File: src/rtl/uart_rx.sv
// uart_rx -- oversampling UART receiver (start, DATA_BITS data bits LSB first,
// optional even parity bit, one stop bit).
//
// The serial line is synchronized, then sampled on sample_tick pulses coming
// from a baud_gen running at OVERSAMPLE x the bit rate. The start bit is
// confirmed at its midpoint; every later bit is sampled one full bit period
// after the previous sample, i.e. mid-bit.
//
// Optional feature: define UART_RX_PARITY_EN to add an even-parity bit between
// the data bits and the stop bit, and the parity_err output.
//
// Ports:
//   clk          system clock, all logic on the rising edge
//   reset        synchronous active-low reset
//   sample_tick  one-clk pulse at OVERSAMPLE x bit rate
//   rx           asynchronous serial line, idle high
//   data         received byte, stable while valid=1
//   valid        data holds an unread byte
//   ready        consumer accepts data when valid && ready at a rising edge
//   frame_err    one-clk pulse: stop bit sampled low
//   overrun      one-clk pulse: byte completed while previous byte unread
//   parity_err   one-clk pulse at delivery: parity check failed (UART_RX_PARITY_EN only)
//   busy         receiver is not idle
module uart_rx #(
    parameter int DATA_BITS  = 8,
    parameter int OVERSAMPLE = 16
) (
    input  logic                 clk,
    input  logic                 reset,
    input  logic                 sample_tick,
    input  logic                 rx,
    output logic [DATA_BITS-1:0] data,
    output logic                 valid,
    input  logic                 ready,
    output logic                 frame_err,
    output logic                 overrun,
`ifdef UART_RX_PARITY_EN
    output logic                 parity_err,
`endif
    output logic                 busy
);

    localparam int TICK_W = $clog2(OVERSAMPLE);
    localparam int BIT_W  = $clog2(DATA_BITS);

    localparam logic [TICK_W-1:0] TICK_MID  = TICK_W'(OVERSAMPLE / 2 - 1);
    localparam logic [TICK_W-1:0] TICK_LAST = TICK_W'(OVERSAMPLE - 1);
    localparam logic [BIT_W-1:0]  BIT_LAST  = BIT_W'(DATA_BITS - 1);

    typedef enum logic [2:0] {
        S_IDLE,
        S_START,
        S_DATA,
        S_PARITY,
        S_STOP,
        S_BREAK
    } state_t;

    state_t                 state;
    logic                   rx_meta;
    logic                   rx_s;
    logic [TICK_W-1:0]      tick_cnt;
    logic [BIT_W-1:0]       bit_cnt;
    logic [DATA_BITS-1:0]   shift_reg;
`ifdef UART_RX_PARITY_EN
    logic                   parity_bit;
`endif

    always_ff @(posedge clk) begin
        // NOTE: reset is synchronous, so it is just the highest-priority branch
        // of the clocked block; every register, including the synchronizer,
        // is given its reset value here so a mid-frame reset leaves nothing behind.
        if (!reset) begin
            rx_meta    <= 1'b1;
            rx_s       <= 1'b1;
            state      <= S_IDLE;
            tick_cnt   <= '0;
            bit_cnt    <= '0;
            shift_reg  <= '0;
            data       <= '0;
            valid      <= 1'b0;
            frame_err  <= 1'b0;
            overrun    <= 1'b0;
            busy       <= 1'b0;
`ifdef UART_RX_PARITY_EN
            parity_bit <= 1'b0;
            parity_err <= 1'b0;
`endif
        end else begin
            rx_meta   <= rx;
            rx_s      <= rx_meta;

            // Error flags are single-clock pulses.
            frame_err <= 1'b0;
            overrun   <= 1'b0;
`ifdef UART_RX_PARITY_EN
            parity_err <= 1'b0;
`endif

            // NOTE: with non-blocking assignments the last write in the block
            // wins, so a delivery in the STOP branch below overrides this
            // clear when a byte is consumed and a new one lands on the same edge.
            if (valid && ready)
                valid <= 1'b0;

            if (sample_tick) begin
                case (state)
                    S_IDLE: begin
                        if (!rx_s) begin
                            state    <= S_START;
                            tick_cnt <= '0;
                            busy     <= 1'b1;
                        end
                    end

                    S_START: begin
                        if (tick_cnt == TICK_MID) begin
                            if (!rx_s) begin
                                state    <= S_DATA;
                                tick_cnt <= '0;
                                bit_cnt  <= '0;
                            end else begin
                                // Line went back high: glitch, not a start bit.
                                state <= S_IDLE;
                                busy  <= 1'b0;
                            end
                        end else begin
                            tick_cnt <= tick_cnt + 1'b1;
                        end
                    end

                    S_DATA: begin
                        if (tick_cnt == TICK_LAST) begin
                            shift_reg[bit_cnt] <= rx_s;
                            tick_cnt           <= '0;
                            if (bit_cnt == BIT_LAST) begin
`ifdef UART_RX_PARITY_EN
                                state <= S_PARITY;
`else
                                state <= S_STOP;
`endif
                            end else begin
                                bit_cnt <= bit_cnt + 1'b1;
                            end
                        end else begin
                            tick_cnt <= tick_cnt + 1'b1;
                        end
                    end

`ifdef UART_RX_PARITY_EN
                    S_PARITY: begin
                        if (tick_cnt == TICK_LAST) begin
                            parity_bit <= rx_s;
                            tick_cnt   <= '0;
                            state      <= S_STOP;
                        end else begin
                            tick_cnt <= tick_cnt + 1'b1;
                        end
                    end
`endif

                    S_STOP: begin
                        if (tick_cnt == TICK_LAST) begin
                            tick_cnt <= '0;
                            if (rx_s) begin
                                state <= S_IDLE;
                                busy  <= 1'b0;
                                // A slot is free if empty or being read this edge.
                                if (!valid || ready) begin
                                    data  <= shift_reg;
                                    valid <= 1'b1;
`ifdef UART_RX_PARITY_EN
                                    parity_err <= ^{shift_reg, parity_bit};
`endif
                                end else begin
                                    overrun <= 1'b1;
                                end
                            end else begin
                                // Low stop bit: drop the byte and wait out the break.
                                frame_err <= 1'b1;
                                state     <= S_BREAK;
                            end
                        end else begin
                            tick_cnt <= tick_cnt + 1'b1;
                        end
                    end

                    S_BREAK: begin
                        if (rx_s) begin
                            state <= S_IDLE;
                            busy  <= 1'b0;
                        end
                    end

                    default: begin
                        state <= S_IDLE;
                        busy  <= 1'b0;
                    end
                endcase
            end
        end
    end

endmodule

File: config.mk
export PLATFORM = asap7
export DESIGN_NAME = uart_rx
export DESIGN_NICKNAME = d
export VERILOG_FILES = /design/src/rtl/uart_rx.sv
export SDC_FILE = /design/constraint.sdc
export NUM_CORES = 1
export LEC_CHECK = 0
export BUFFER_PORTS_ARGS = -buffer_cell BUFx4_ASAP7_75t_R
export CORE_UTILIZATION = 53
export CORNER = BC
export CTS_CLUSTER_SIZE = 30
export DETAILED_ROUTE_END_ITERATION = 7
export GPL_ROUTABILITY_DRIVEN = 0
export PLACE_DENSITY = 0.77
export SYNTH_ARGS = -nofsm -noshare
export SYNTH_HDL_FRONTEND = slang
export SYNTH_SLANG_ARGS = --single-unit
export TNS_END_PERCENT = 50
File: constraint.sdc
# times in ps, capacitances in fF
create_clock -name clk -period 210 [get_ports clk]
set_input_delay 21 -clock clk [delete_from_list [all_inputs] [get_ports clk]]
set_output_delay 21 -clock clk [all_outputs]
set_load 5 [all_outputs]
-- Word-level counts from Yosys, hierarchy flattened
Cells that the tools add are included.
- memories kept: 0
- input port bits: 5
- ROM bits: 0
- bits in registers: 32
- logic and storage cells: 81
- latch bits: 0
- output and inout port bits: 12
- RAM bits: 0
- order comparisons: 2
- bitwise logic cells: 1
- equality and inequality tests: 15
- multiplexer cells: 34
- add/subtract/negate cells: 2
- multipliers: 0
- shift-type cells: 0
- reductions and logical operators: 16
- divide/modulo/power cells: 0
- operators with widths (cell ; count):
    $mux W3 ; 11
    $ne A2 B2 Y1 const B ; 8
    $pmux W3 S5 ; 1
    $reduce_and A5 Y1 ; 3
    $mux W1 ; 13
    $mux W4 ; 3
    $pmux W4 S3 ; 1
    $eq A3 B3 Y1 const B ; 3
    $bwmux W8 ; 1
    $reduce_and A7 Y1 ; 1
    $pmux W3 S2 ; 1
    $reduce_and A6 Y1 ; 1
    $pmux W1 S5 ; 1
    $add A4 B1 Y4 const B ; 1
    $eq A4 B3 Y1 const B ; 1
    $eq A4 B4 Y1 const B ; 1
    $lt A3 B4 Y1 const B ; 1
    $reduce_and A4 Y1 ; 1
    $add A3 B1 Y3 const B ; 1
    $demux W1 S3 ; 1
    $eq A3 B1 Y1 const B ; 1
    $eq A3 B2 Y1 const B ; 1
    $ge A3 B1 Y1 const B ; 1
    $logic_not A3 Y1 ; 1
    10 further kinds ; 11

-- Longest topological paths before layout
Gate-level depths: netlist of the first run.
- depth after elaboration: 7
- mapped depth: 7
- gate-level depth less buffers: 5

-- Worst setup path after synthesis of the first run
Ideal clock, no wire load.
- path kind: reg2reg
- from: reg tick_cnt[3]
- to: reg data[3]
- data required time: 194.8 ps
- period minus slack after synthesis: 216.1 ps
- arrival: 201.0 ps
- library setup time: 15.2 ps
- stages on the path, launching flop included: 8
- slack: -6.1 ps
- buffers on the path: 2
- path through: DFFHQNx1 -> OR4x2 -> OR4x2 -> OR3x1 -> BUFx6f -> BUFx12f -> NAND2x1 -> OA211x2
- word-level cells in the longest chain between the ends: 2
- RTL lines (item ; RTL line ; source):
    start, declared ; 62 ; logic [TICK_W-1:0] tick_cnt;
    start signal, assigned ; 128 ; tick_cnt <= tick_cnt + 1'b1;
    start signal, assigned ; 146 ; tick_cnt <= tick_cnt + 1'b1;
    start signal, assigned ; 184 ; tick_cnt <= tick_cnt + 1'b1;
    $eq A4 B4 Y1 ; 163 ; if (tick_cnt == TICK_LAST) begin
    $reduce_and A5 Y1 (no source line) ; - ;
    end signal, assigned ; 170 ; data <= shift_reg;
    end, declared ; 32 ; output logic [DATA_BITS-1:0] data,
No other way between the ends.
A chain may end at the register's enable or synchronous reset.

-- Worst setup path in the final report of the first run
- from: reg tick_cnt[2]
- to: reg data[5]
The elaborated chain is that of the path after synthesis.

==> flow_metrics.py, run 1 <==
metrics = {
    "routing": {
        "wl_per_cell_microns": 1.46,
        "via_per_inst": 6.32,
        "drc": 0,
        "drt_iter0_markers": 39,
        "dr.pass1.iters": 4,
        "routed_wirelength_microns": 402,
        "vias": 1745,
        "ant_nets": 0,
        "dr_wl_m3_microns": 203,
        "drt-m2-wl_microns": 162,
        "m4_length_microns": 29,
    },
    "sta": {
        "tightest_slew_ps": 49.9,
        "holdWs_ps": 6.02,
        "fin_crit_ps": 203,
        "max_freq_ghz": 4.93,
        "relSlewSlack_pct": 84.4,
        "finalSetupTns_ps": 0,
        "rsz0062_at_grt": "no",
        "period_share_pct": 96.7,
        "slew_viol_final": 0,
        "setup_violations": 0,
        "finalHoldViolCount": 0,
        "skew_ps": 2.82,
    },
    "synthesis": {
        "syn_nets": 205,
        "ys_seq_elements": 32,
        "synthCells": 200,
        "yosysSeqAreaShare_pct": 38.0,
        "async_flop_share_pct": 0,
        "synth.distinct_cells": 30,
        "syn_area_per_cell_sq_um": 0.123,
        "synthesis.area_sq_um": 24.6,
        "synth_ff_type": "DFFHQNx1",
        "ys.warnings.count": 1,
    },
    "run": {
        "cap_violations": 0,
    },
    "status": {
        "outcome": "finished, final reports clean",
    },
    "clock_tree": {
        "cts_setup_buffers": 0,
        "clockBufferDepth": 2,
        "clk_latency_ps": 37,
        "htree_levels": 2,
        "clk_pin_slew_ps": 24,
        "clock_sinks": 32,
        "numCtsBuffers": 5,
        "cts_tree": "done",
        "cts_root_buf": "BUFx2",
    },
    "cells_and_area": {
        "antenna_cells": 0,
        "final_cell_mix": "INVx1 (33), DFFHQNx1 (32), NAND2x1 (20)",
        "area_growth_syn_to_layout_pct": 18.1,
        "final_cells": 276,
        "fin_nets": 232,
        "final_common_cell": "INVx1",
        "drive_above_1_share_pct": 34.2,
    },
    "grt": {
        "grt.total_usage_pct": 6.75,
        "grt_pass1_vias": 1617,
        "grt_pass1_wl_microns": 694,
        "grt_overflow": 0,
        "grt_max_degree": 34,
    },
    "floorplanning": {
        "initial_core_util_pct": 56.2,
        "die_area_sq_um": 77.6,
        "io_pins": 17,
        "core_area_sq_um": 43.7,
        "die_x_microns": 8.81,
        "die_height_microns": 8.81,
        "rows": 24,
    },
    "power_and_ir_drop": {
        "swShare_pct": 25.8,
        "internal_power_uw": 419,
        "finalPower_uw": 565,
        "power_frac_comb_pct": 18.2,
        "switchingPower_uw": 146,
        "power_frac_seq_pct": 43.9,
        "peakVddDrop_mv": 5.31,
        "leakage_nw": 19.8,
        "clkPwrFrac_pct": 37.9,
        "p_per_area_nw_per_um2": 19400,
    },
    "min_path": {
        "hold_depth": 3,
        "hp-class": "input port to flop",
    },
    "critical_path": {
        "reg2reg_depth": 6,
        "critPathMaxFanout": 16,
        "cp.required_ps": 240,
        "cp-end-kind": "flop",
        "criticalPathCategory": "flop to flop",
        "start_kind": "flop",
        "arrival_ps": 233,
    },
    "placement": {
        "dpl.hpwl_microns": 319,
        "place_inst": 267,
        "io_buffers": 16,
    },
}
## cells by family (layout without fill, tap and decap cells)
logic type | after synthesis | count (layout) | share of synthesized area, %
compound gates | 44 | 44 | 21.1
fa+ha+maj | 1 | 1 | 0.534
buf+inv | 48 | 76 | 11.6
flops | 32 | 32 | 38.0
simple gates | 75 | 75 | 28.8
## metrics by stage
step | area (sq um) | util, % | worst slack (ps)
floorplan | 24.6 | - | -2.02
global placement | 27.8 | 63.7 | 7.78
detailed placement | 27.8 | 63.7 | 6.76
CTS | 29.0 | 66.2 | 8.47
global route | 29.0 | 66.4 | 4.14
finish | 29.0 | 66.4 | 6.96
## final cells by class
| type | count | area (sq um) |
|---|---|---|
| Inverter | 33 | 1.44 |
| Tap cell | 48 | 1.40 |
| Multi-Input combinational cell | 120 | 12.4 |
| Timing Repair Buffer | 35 | 3.34 |
| Clock buffer | 7 | 1.04 |
| Fill cell | 229 | 14.7 |
| Sequential cell | 32 | 9.33 |
| Clock inverter | 1 | 0.0729 |
## cells in the mapped netlist (all sizes together), types with 4 or more instances
library cell  count  area share [%]
AND3             14             5.0
NAND2            20             7.1
AND4              5             2.2
OA211            17             8.1
INV              33             5.9
NOR2              5             1.8
AO21              5             1.8
OR2               4             1.4
OAI21             7             3.3
OR3              13             4.6
AOI21             4             1.9
DFFHQN           32              38
BUF              15             5.7
OR4               4             1.8
OA21              4             1.7
## routing by layer
metal	vias to the layer above	share of wire, %	GRT usage (%)
M5	0	1.7	1.78
M2	913	40	15.4
M3	81	50	13.5
M4	12	7.2	2.08
M1	739	-	-
M7	-	0	0
M6	0	0	0
## power by group through the flow
stage	logic (mW)	clock network, mW	registers (mW)
floorplan	0.0854	0	0.253
global placement	0.101	0	0.258
detailed placement	0.102	0	0.258
CTS	0.102	0.216	0.248
global route	0.107	0.222	0.249
finish	0.103	0.214	0.248
## timing repair
item	in CTS	in global routing
gates resized for setup	0	0
endpoints found under the hold margin	0	1
hold buffers	0	1
## path summary, 6_finish.rpt
check	from	to	slack [ps]
hold / removal	ready	overrun	6
setup reg to reg	tick_cnt[2]	data[5]	7
setup / recovery	tick_cnt[2]	data[5]	7
hold reg to reg	rx_meta	rx_s	31
## critical path, cell delays in order (launching register included)
cell      delay [ps]
DFFHQNx1          44
OR4x2             41
OR4x2             36
OR3x1             24
BUFx6f            19
NAND2x1            9
OA211x2           20
(Power assumes the default switching activity.)
==> run 2: changes to the inputs <==
--- a/config.mk
+++ b/config.mk
@@ -6,6 +6,7 @@
 export NUM_CORES = 1
 export LEC_CHECK = 0
 export BUFFER_PORTS_ARGS = -buffer_cell BUFx4_ASAP7_75t_R
+export CORE_ASPECT_RATIO = 1.2
 export CORE_UTILIZATION = 53
 export CORNER = BC
 export CTS_CLUSTER_SIZE = 30
==> run 2 against run 1 <==
Worst hold slack improved by 0.65 ps; count of clock-buffer cells in the layout unchanged; sequential power about the same; worst setup slack got worse by 1.5 ps; fmax decreased by 0.73%; largest power group unchanged; highest routed layer unchanged.
==> flow_metrics.py, run 2 (same netlist as run 1, synthesis figures left out) <==
metrics = {
    "routing": {
        "drc": 0,
        "routed_wirelength_microns": 421,
        "wl_per_cell_microns": 1.50,
        "via_per_inst": 6.42,
        "drt_iter0_markers": 70,
        "dr.pass1.iters": 2,
        "ant_nets": 0,
        "vias": 1798,
    },
    "placement": {
        "io_buffers": 16,
        "place_inst": 271,
        "dpl.hpwl_microns": 316,
    },
    "sta": {
        "holdWs_ps": 6.67,
        "rsz0062_at_grt": "no",
        "relSlewSlack_pct": 81.0,
        "period_share_pct": 97.4,
        "max_freq_ghz": 4.89,
        "finalHoldViolCount": 0,
        "fin_crit_ps": 205,
        "slew_viol_final": 0,
        "skew_ps": 3.14,
        "tightest_slew_ps": 60.8,
        "setup_violations": 0,
    },
    "cells_and_area": {
        "final_cell_mix": "INVx1 (33), DFFHQNx1 (32), NAND2x1 (20)",
        "fin_nets": 230,
        "area_growth_syn_to_layout_pct": 18.3,
        "final_common_cell": "INVx1",
        "n_fill_cell": 245,
        "multi_input_area_sq_um": 12.4,
        "drive_above_1_share_pct": 33.6,
        "final_cells": 280,
        "antenna_cells": 0,
        "ff_latch_area_sq_um": 9.33,
    },
    "min_path": {
        "hp-class": "input port to flop",
        "min_from": "ready",
    },
    "floorplanning": {
        "die_height_microns": 9.46,
        "core_area_sq_um": 44.9,
        "die_area_sq_um": 77.7,
        "die_x_microns": 8.22,
        "io_pins": 17,
        "rows": 27,
        "initial_core_util_pct": 54.8,
    },
    "power_and_ir_drop": {
        "leakage_nw": 19.5,
        "p_per_area_nw_per_um2": 19500,
        "finalPower_uw": 567,
        "peakVddDrop_mv": 4.97,
    },
    "critical_path": {
        "cp.required_ps": 241,
        "critPathMaxFanout": 16,
        "cp-end-kind": "flop",
        "start_kind": "flop",
        "crit_slowest_cell": "DFFHQNx1",
        "cp_num_buf_inv": 1,
        "arrival_ps": 236,
        "startpoint": "tick_cnt[0]",
        "cp_common_cell": "OR4x2",
        "crit_family": "simple AND/OR/NAND/NOR gates",
        "crit_path_max_incr_delay_ps": 48,
        "path_cells": "OR4x2, OR4x2, OR3x1, BUFx6f, NAND2x1, OA211x2",
        "r2r-start": "tick_cnt[0]",
        "criticalPathCategory": "flop to flop",
    },
    "clock_tree": {
        "cts_tree": "done",
        "htree_levels": 2,
        "clk_latency_ps": 38,
        "clk_pin_slew_ps": 25,
        "cts_setup_buffers": 0,
        "cts_resized": 0,
        "cts_root_buf": "BUFx2",
        "clockBufferDepth": 2,
        "numCtsBuffers": 5,
        "cts.hold.buffers_added": 1,
        "clock_sinks": 32,
    },
    "grt": {
        "grt_pass1_vias": 1671,
        "grt_max_degree": 34,
        "grt_overflow": 0,
        "grt.total_usage_pct": 7.14,
        "grt_pass1_wl_microns": 717,
    },
    "run": {
        "cap_violations": 0,
    },
    "status": {
        "outcome": "finished, final reports clean",
    },
}
[run 2: cell count changes in the layout (fill, tap and decap cells not counted), sizes merged]
cell,before,now
BUF,42,40
[run 2: layout make-up]
class | count | share of cell area (%)
Multi-Input combinational cell | 120 | 42.7
Sequential cell | 32 | 32.1
Timing Repair Buffer | 33 | 11.1
Tap cell | 54 | 5.41
Inverter | 33 | 4.96
Clock buffer | 7 | 3.56
Clock inverter | 1 | 0.251
[run 2: worst paths after layout]
path	cells after the start	slack [ps]	endpoint
max	6	5	data[5]
min	3	7	overrun
max reg2reg	6	5	data[5]
min reg2reg	1	30	rx_s
[run 2: stage by stage]
step	util (%)	setup slack, ps	setup TNS [ps]	area (sq um)
after floorplan	-	-2.02	-4.03	24.6
after global placement	62.2	7.95	0	27.9
after detailed placement	62.2	5.69	0	27.9
after CTS	64.8	6.74	0	29.1
after global routing	64.8	0.999	0	29.1
final	64.8	5.48	0	29.1
[run 2: worst min-delay path, stage by stage]
cell,delay (ps)
BUFx4,15
NOR2x1,9
AND3x1,13
[run 2: where the power goes]
part,switching [mW],internal (mW),leakage [nW]
Sequential,0.0109,0.239,5.22
Clock,0.0874,0.130,0.951
Combinational,0.0510,0.0481,13.4
[run 2: routing by layer]
metal / vias up / wire length [microns] / GRT usage, %
M1: 735 / - / -
M2: 985 / 163 / 15.1
M3: 65 / 219 / 14.8
M4: 13 / 28 / 2.57
M5: 0 / 10 / 2.13
M6: 0 / 0 / 0
M7: - / 0 / 0
==> run 3: changes to the inputs <==
--- a/config.mk
+++ b/config.mk
@@ -12,6 +12,7 @@
 export CTS_CLUSTER_SIZE = 30
 export DETAILED_ROUTE_END_ITERATION = 7
 export GPL_ROUTABILITY_DRIVEN = 0
+export MAX_ROUTING_LAYER = M5
 export PLACE_DENSITY = 0.77
 export SYNTH_ARGS = -nofsm -noshare
 export SYNTH_HDL_FRONTEND = slang
==> run 3 against run 2 <==
First-iteration DRC count up 10%; critical path depth stayed put; via count shrank 1.3%; worst hold slack worse by 0.10 ps; routed wire length fell by 0.24%; critical path type unchanged; highest routed layer unchanged.
==> flow_metrics.py, run 3 (same netlist as run 1, synthesis figures left out) <==
metrics = {
    "status": {
        "outcome": "finished, final reports clean",
    },
    "critical_path": {
        "critPathMaxFanout": 16,
        "rrSetupSlack_ps": 5,
        "arrival_ps": 236,
        "crit_path_max_incr_delay_ps": 49,
        "path_cells": "OR4x2, OR4x2, OR3x1, BUFx6f, NAND2x1, OA211x2",
        "crit_slowest_cell": "DFFHQNx1",
        "crit_path_end": "data[5]",
        "cp_common_cell": "OR4x2",
        "cp.depth": 6,
        "startpoint": "tick_cnt[0]",
        "start_kind": "flop",
        "r2r-start": "tick_cnt[0]",
        "r2r_end": "data[5]",
        "reg2reg_depth": 6,
        "criticalPathCategory": "flop to flop",
        "cp_num_buf_inv": 1,
        "cp.required_ps": 241,
        "cp-end-kind": "flop",
        "crit_family": "simple AND/OR/NAND/NOR gates",
    },
    "placement": {
        "dpl-instance-area_sq_um": 27.9,
        "io_buffers": 16,
        "place_inst": 271,
        "dpl.hpwl_microns": 316,
    },
    "floorplanning": {
        "rows": 27,
        "initial_core_util_pct": 54.8,
        "die_area_sq_um": 77.7,
        "core_area_sq_um": 44.9,
        "die_x_microns": 8.22,
        "io_pins": 17,
        "die_height_microns": 9.46,
    },
    "clock_tree": {
        "cts_setup_buffers": 0,
        "htree_levels": 2,
        "clk_pin_slew_ps": 25,
        "clock_sinks": 32,
        "cts_tree": "done",
        "clockBufferDepth": 2,
        "numCtsBuffers": 5,
        "clk_latency_ps": 39,
        "cts_root_buf": "BUFx2",
    },
    "cells_and_area": {
        "ff_latch_area_sq_um": 9.33,
        "multi_input_area_sq_um": 12.4,
        "fin_nets": 230,
        "drive_above_1_share_pct": 33.6,
        "n_fill_cell": 245,
        "postLayoutCellArea_sq_um": 29.1,
        "final_cell_mix": "INVx1 (33), DFFHQNx1 (32), NAND2x1 (20)",
        "area_growth_syn_to_layout_pct": 18.3,
        "final_cells": 280,
        "antenna_cells": 0,
        "final_common_cell": "INVx1",
    },
    "sta": {
        "finalHoldViolCount": 0,
        "holdWs_ps": 6.57,
        "setup_violations": 0,
        "rsz0062_at_grt": "no",
        "slew_viol_final": 0,
        "relSlewSlack_pct": 80.9,
        "tightest_slew_ps": 61.0,
        "skew_ps": 3.59,
        "fin_crit_ps": 205,
        "max_freq_ghz": 4.87,
        "period_share_pct": 97.8,
    },
    "min_path": {
        "hp-class": "input port to flop",
        "min_from": "reset",
    },
    "routing": {
        "dr.pass1.iters": 2,
        "ant_nets": 0,
        "routed_wirelength_microns": 420,
        "drt_iter0_markers": 77,
        "drc": 0,
        "vias": 1775,
        "wl_per_cell_microns": 1.50,
        "via_per_inst": 6.34,
    },
    "power_and_ir_drop": {
        "finalPower_uw": 567,
        "p_per_area_nw_per_um2": 19500,
        "peakVddDrop_mv": 4.97,
        "leakage_nw": 19.5,
    },
    "grt": {
        "grt.total_usage_pct": 9.26,
        "grt_busiest_layer": "M2",
        "gr-usage-m2_pct": 15.1,
        "grt_pass1_wl_microns": 715,
        "grt_max_degree": 34,
        "grtUsagem3_pct": 14.9,
        "grt_overflow": 0,
        "use_m4_pct": 2.46,
        "grt_pass1_vias": 1673,
    },
    "run": {
        "cap_violations": 0,
    },
}
[run 3: cell counts in the layout (fill, tap and decap cells not counted)]
No cell type changed its count.
[run 3: where the power goes]
| part | leakage [nW] | total [mW] | switching (mW) | internal (mW) |
|---|---|---|---|---|
| registers | 5.22 | 0.250 | 0.0110 | 0.239 |
| logic | 13.4 | 0.0991 | 0.0510 | 0.0481 |
| clock network | 0.951 | 0.217 | 0.0873 | 0.130 |
[run 3: area by class of cell]
cell class	count	share of cell area, %
well taps	54	5.41
multi-input cells	120	42.7
inverters	33	4.96
flip-flops and latches	32	32.1
repair buffers	33	11.1
clock buffers	7	3.56
clock inverters	1	0.251
[run 3: worst min path at each step]
stage                         end  slack, ps  cells after the start
after global placement       rx_s         31                      1
after floorplan           rx_meta         26                      1
after CTS                    rx_s          6                      2
after global routing         rx_s          4                      2
after detailed placement     rx_s         31                      1
final                        rx_s          7                      2
[run 3: stage by stage]
step	worst slack [ps]	util [%]	TNS, ps
3_5_place_dp	5.65	62.2	0
4_1_cts	6.69	64.8	0
6_report	4.69	64.8	0
2_1_floorplan	-2.02	-	-4.03
3_3_place_gp	7.91	62.2	0
5_1_grt	0.999	64.8	0
[run 3: what timing repair did]
| item | CTS | global route |
|---|---|---|
| hold buffers | 1 | 0 |
| resized for setup | 0 | 0 |
| hold endpoints to repair | 1 | 0 |
[run 3: per-layer routing]
| layer | wire length [microns] | vias to the layer above |
|---|---|---|
| M1 | - | 735 |
| M2 | 165 | 962 |
| M3 | 219 | 65 |
| M4 | 25 | 13 |
| M5 | 9 | 0 |
| M6 | 0 | 0 |
| M7 | 0 | - |
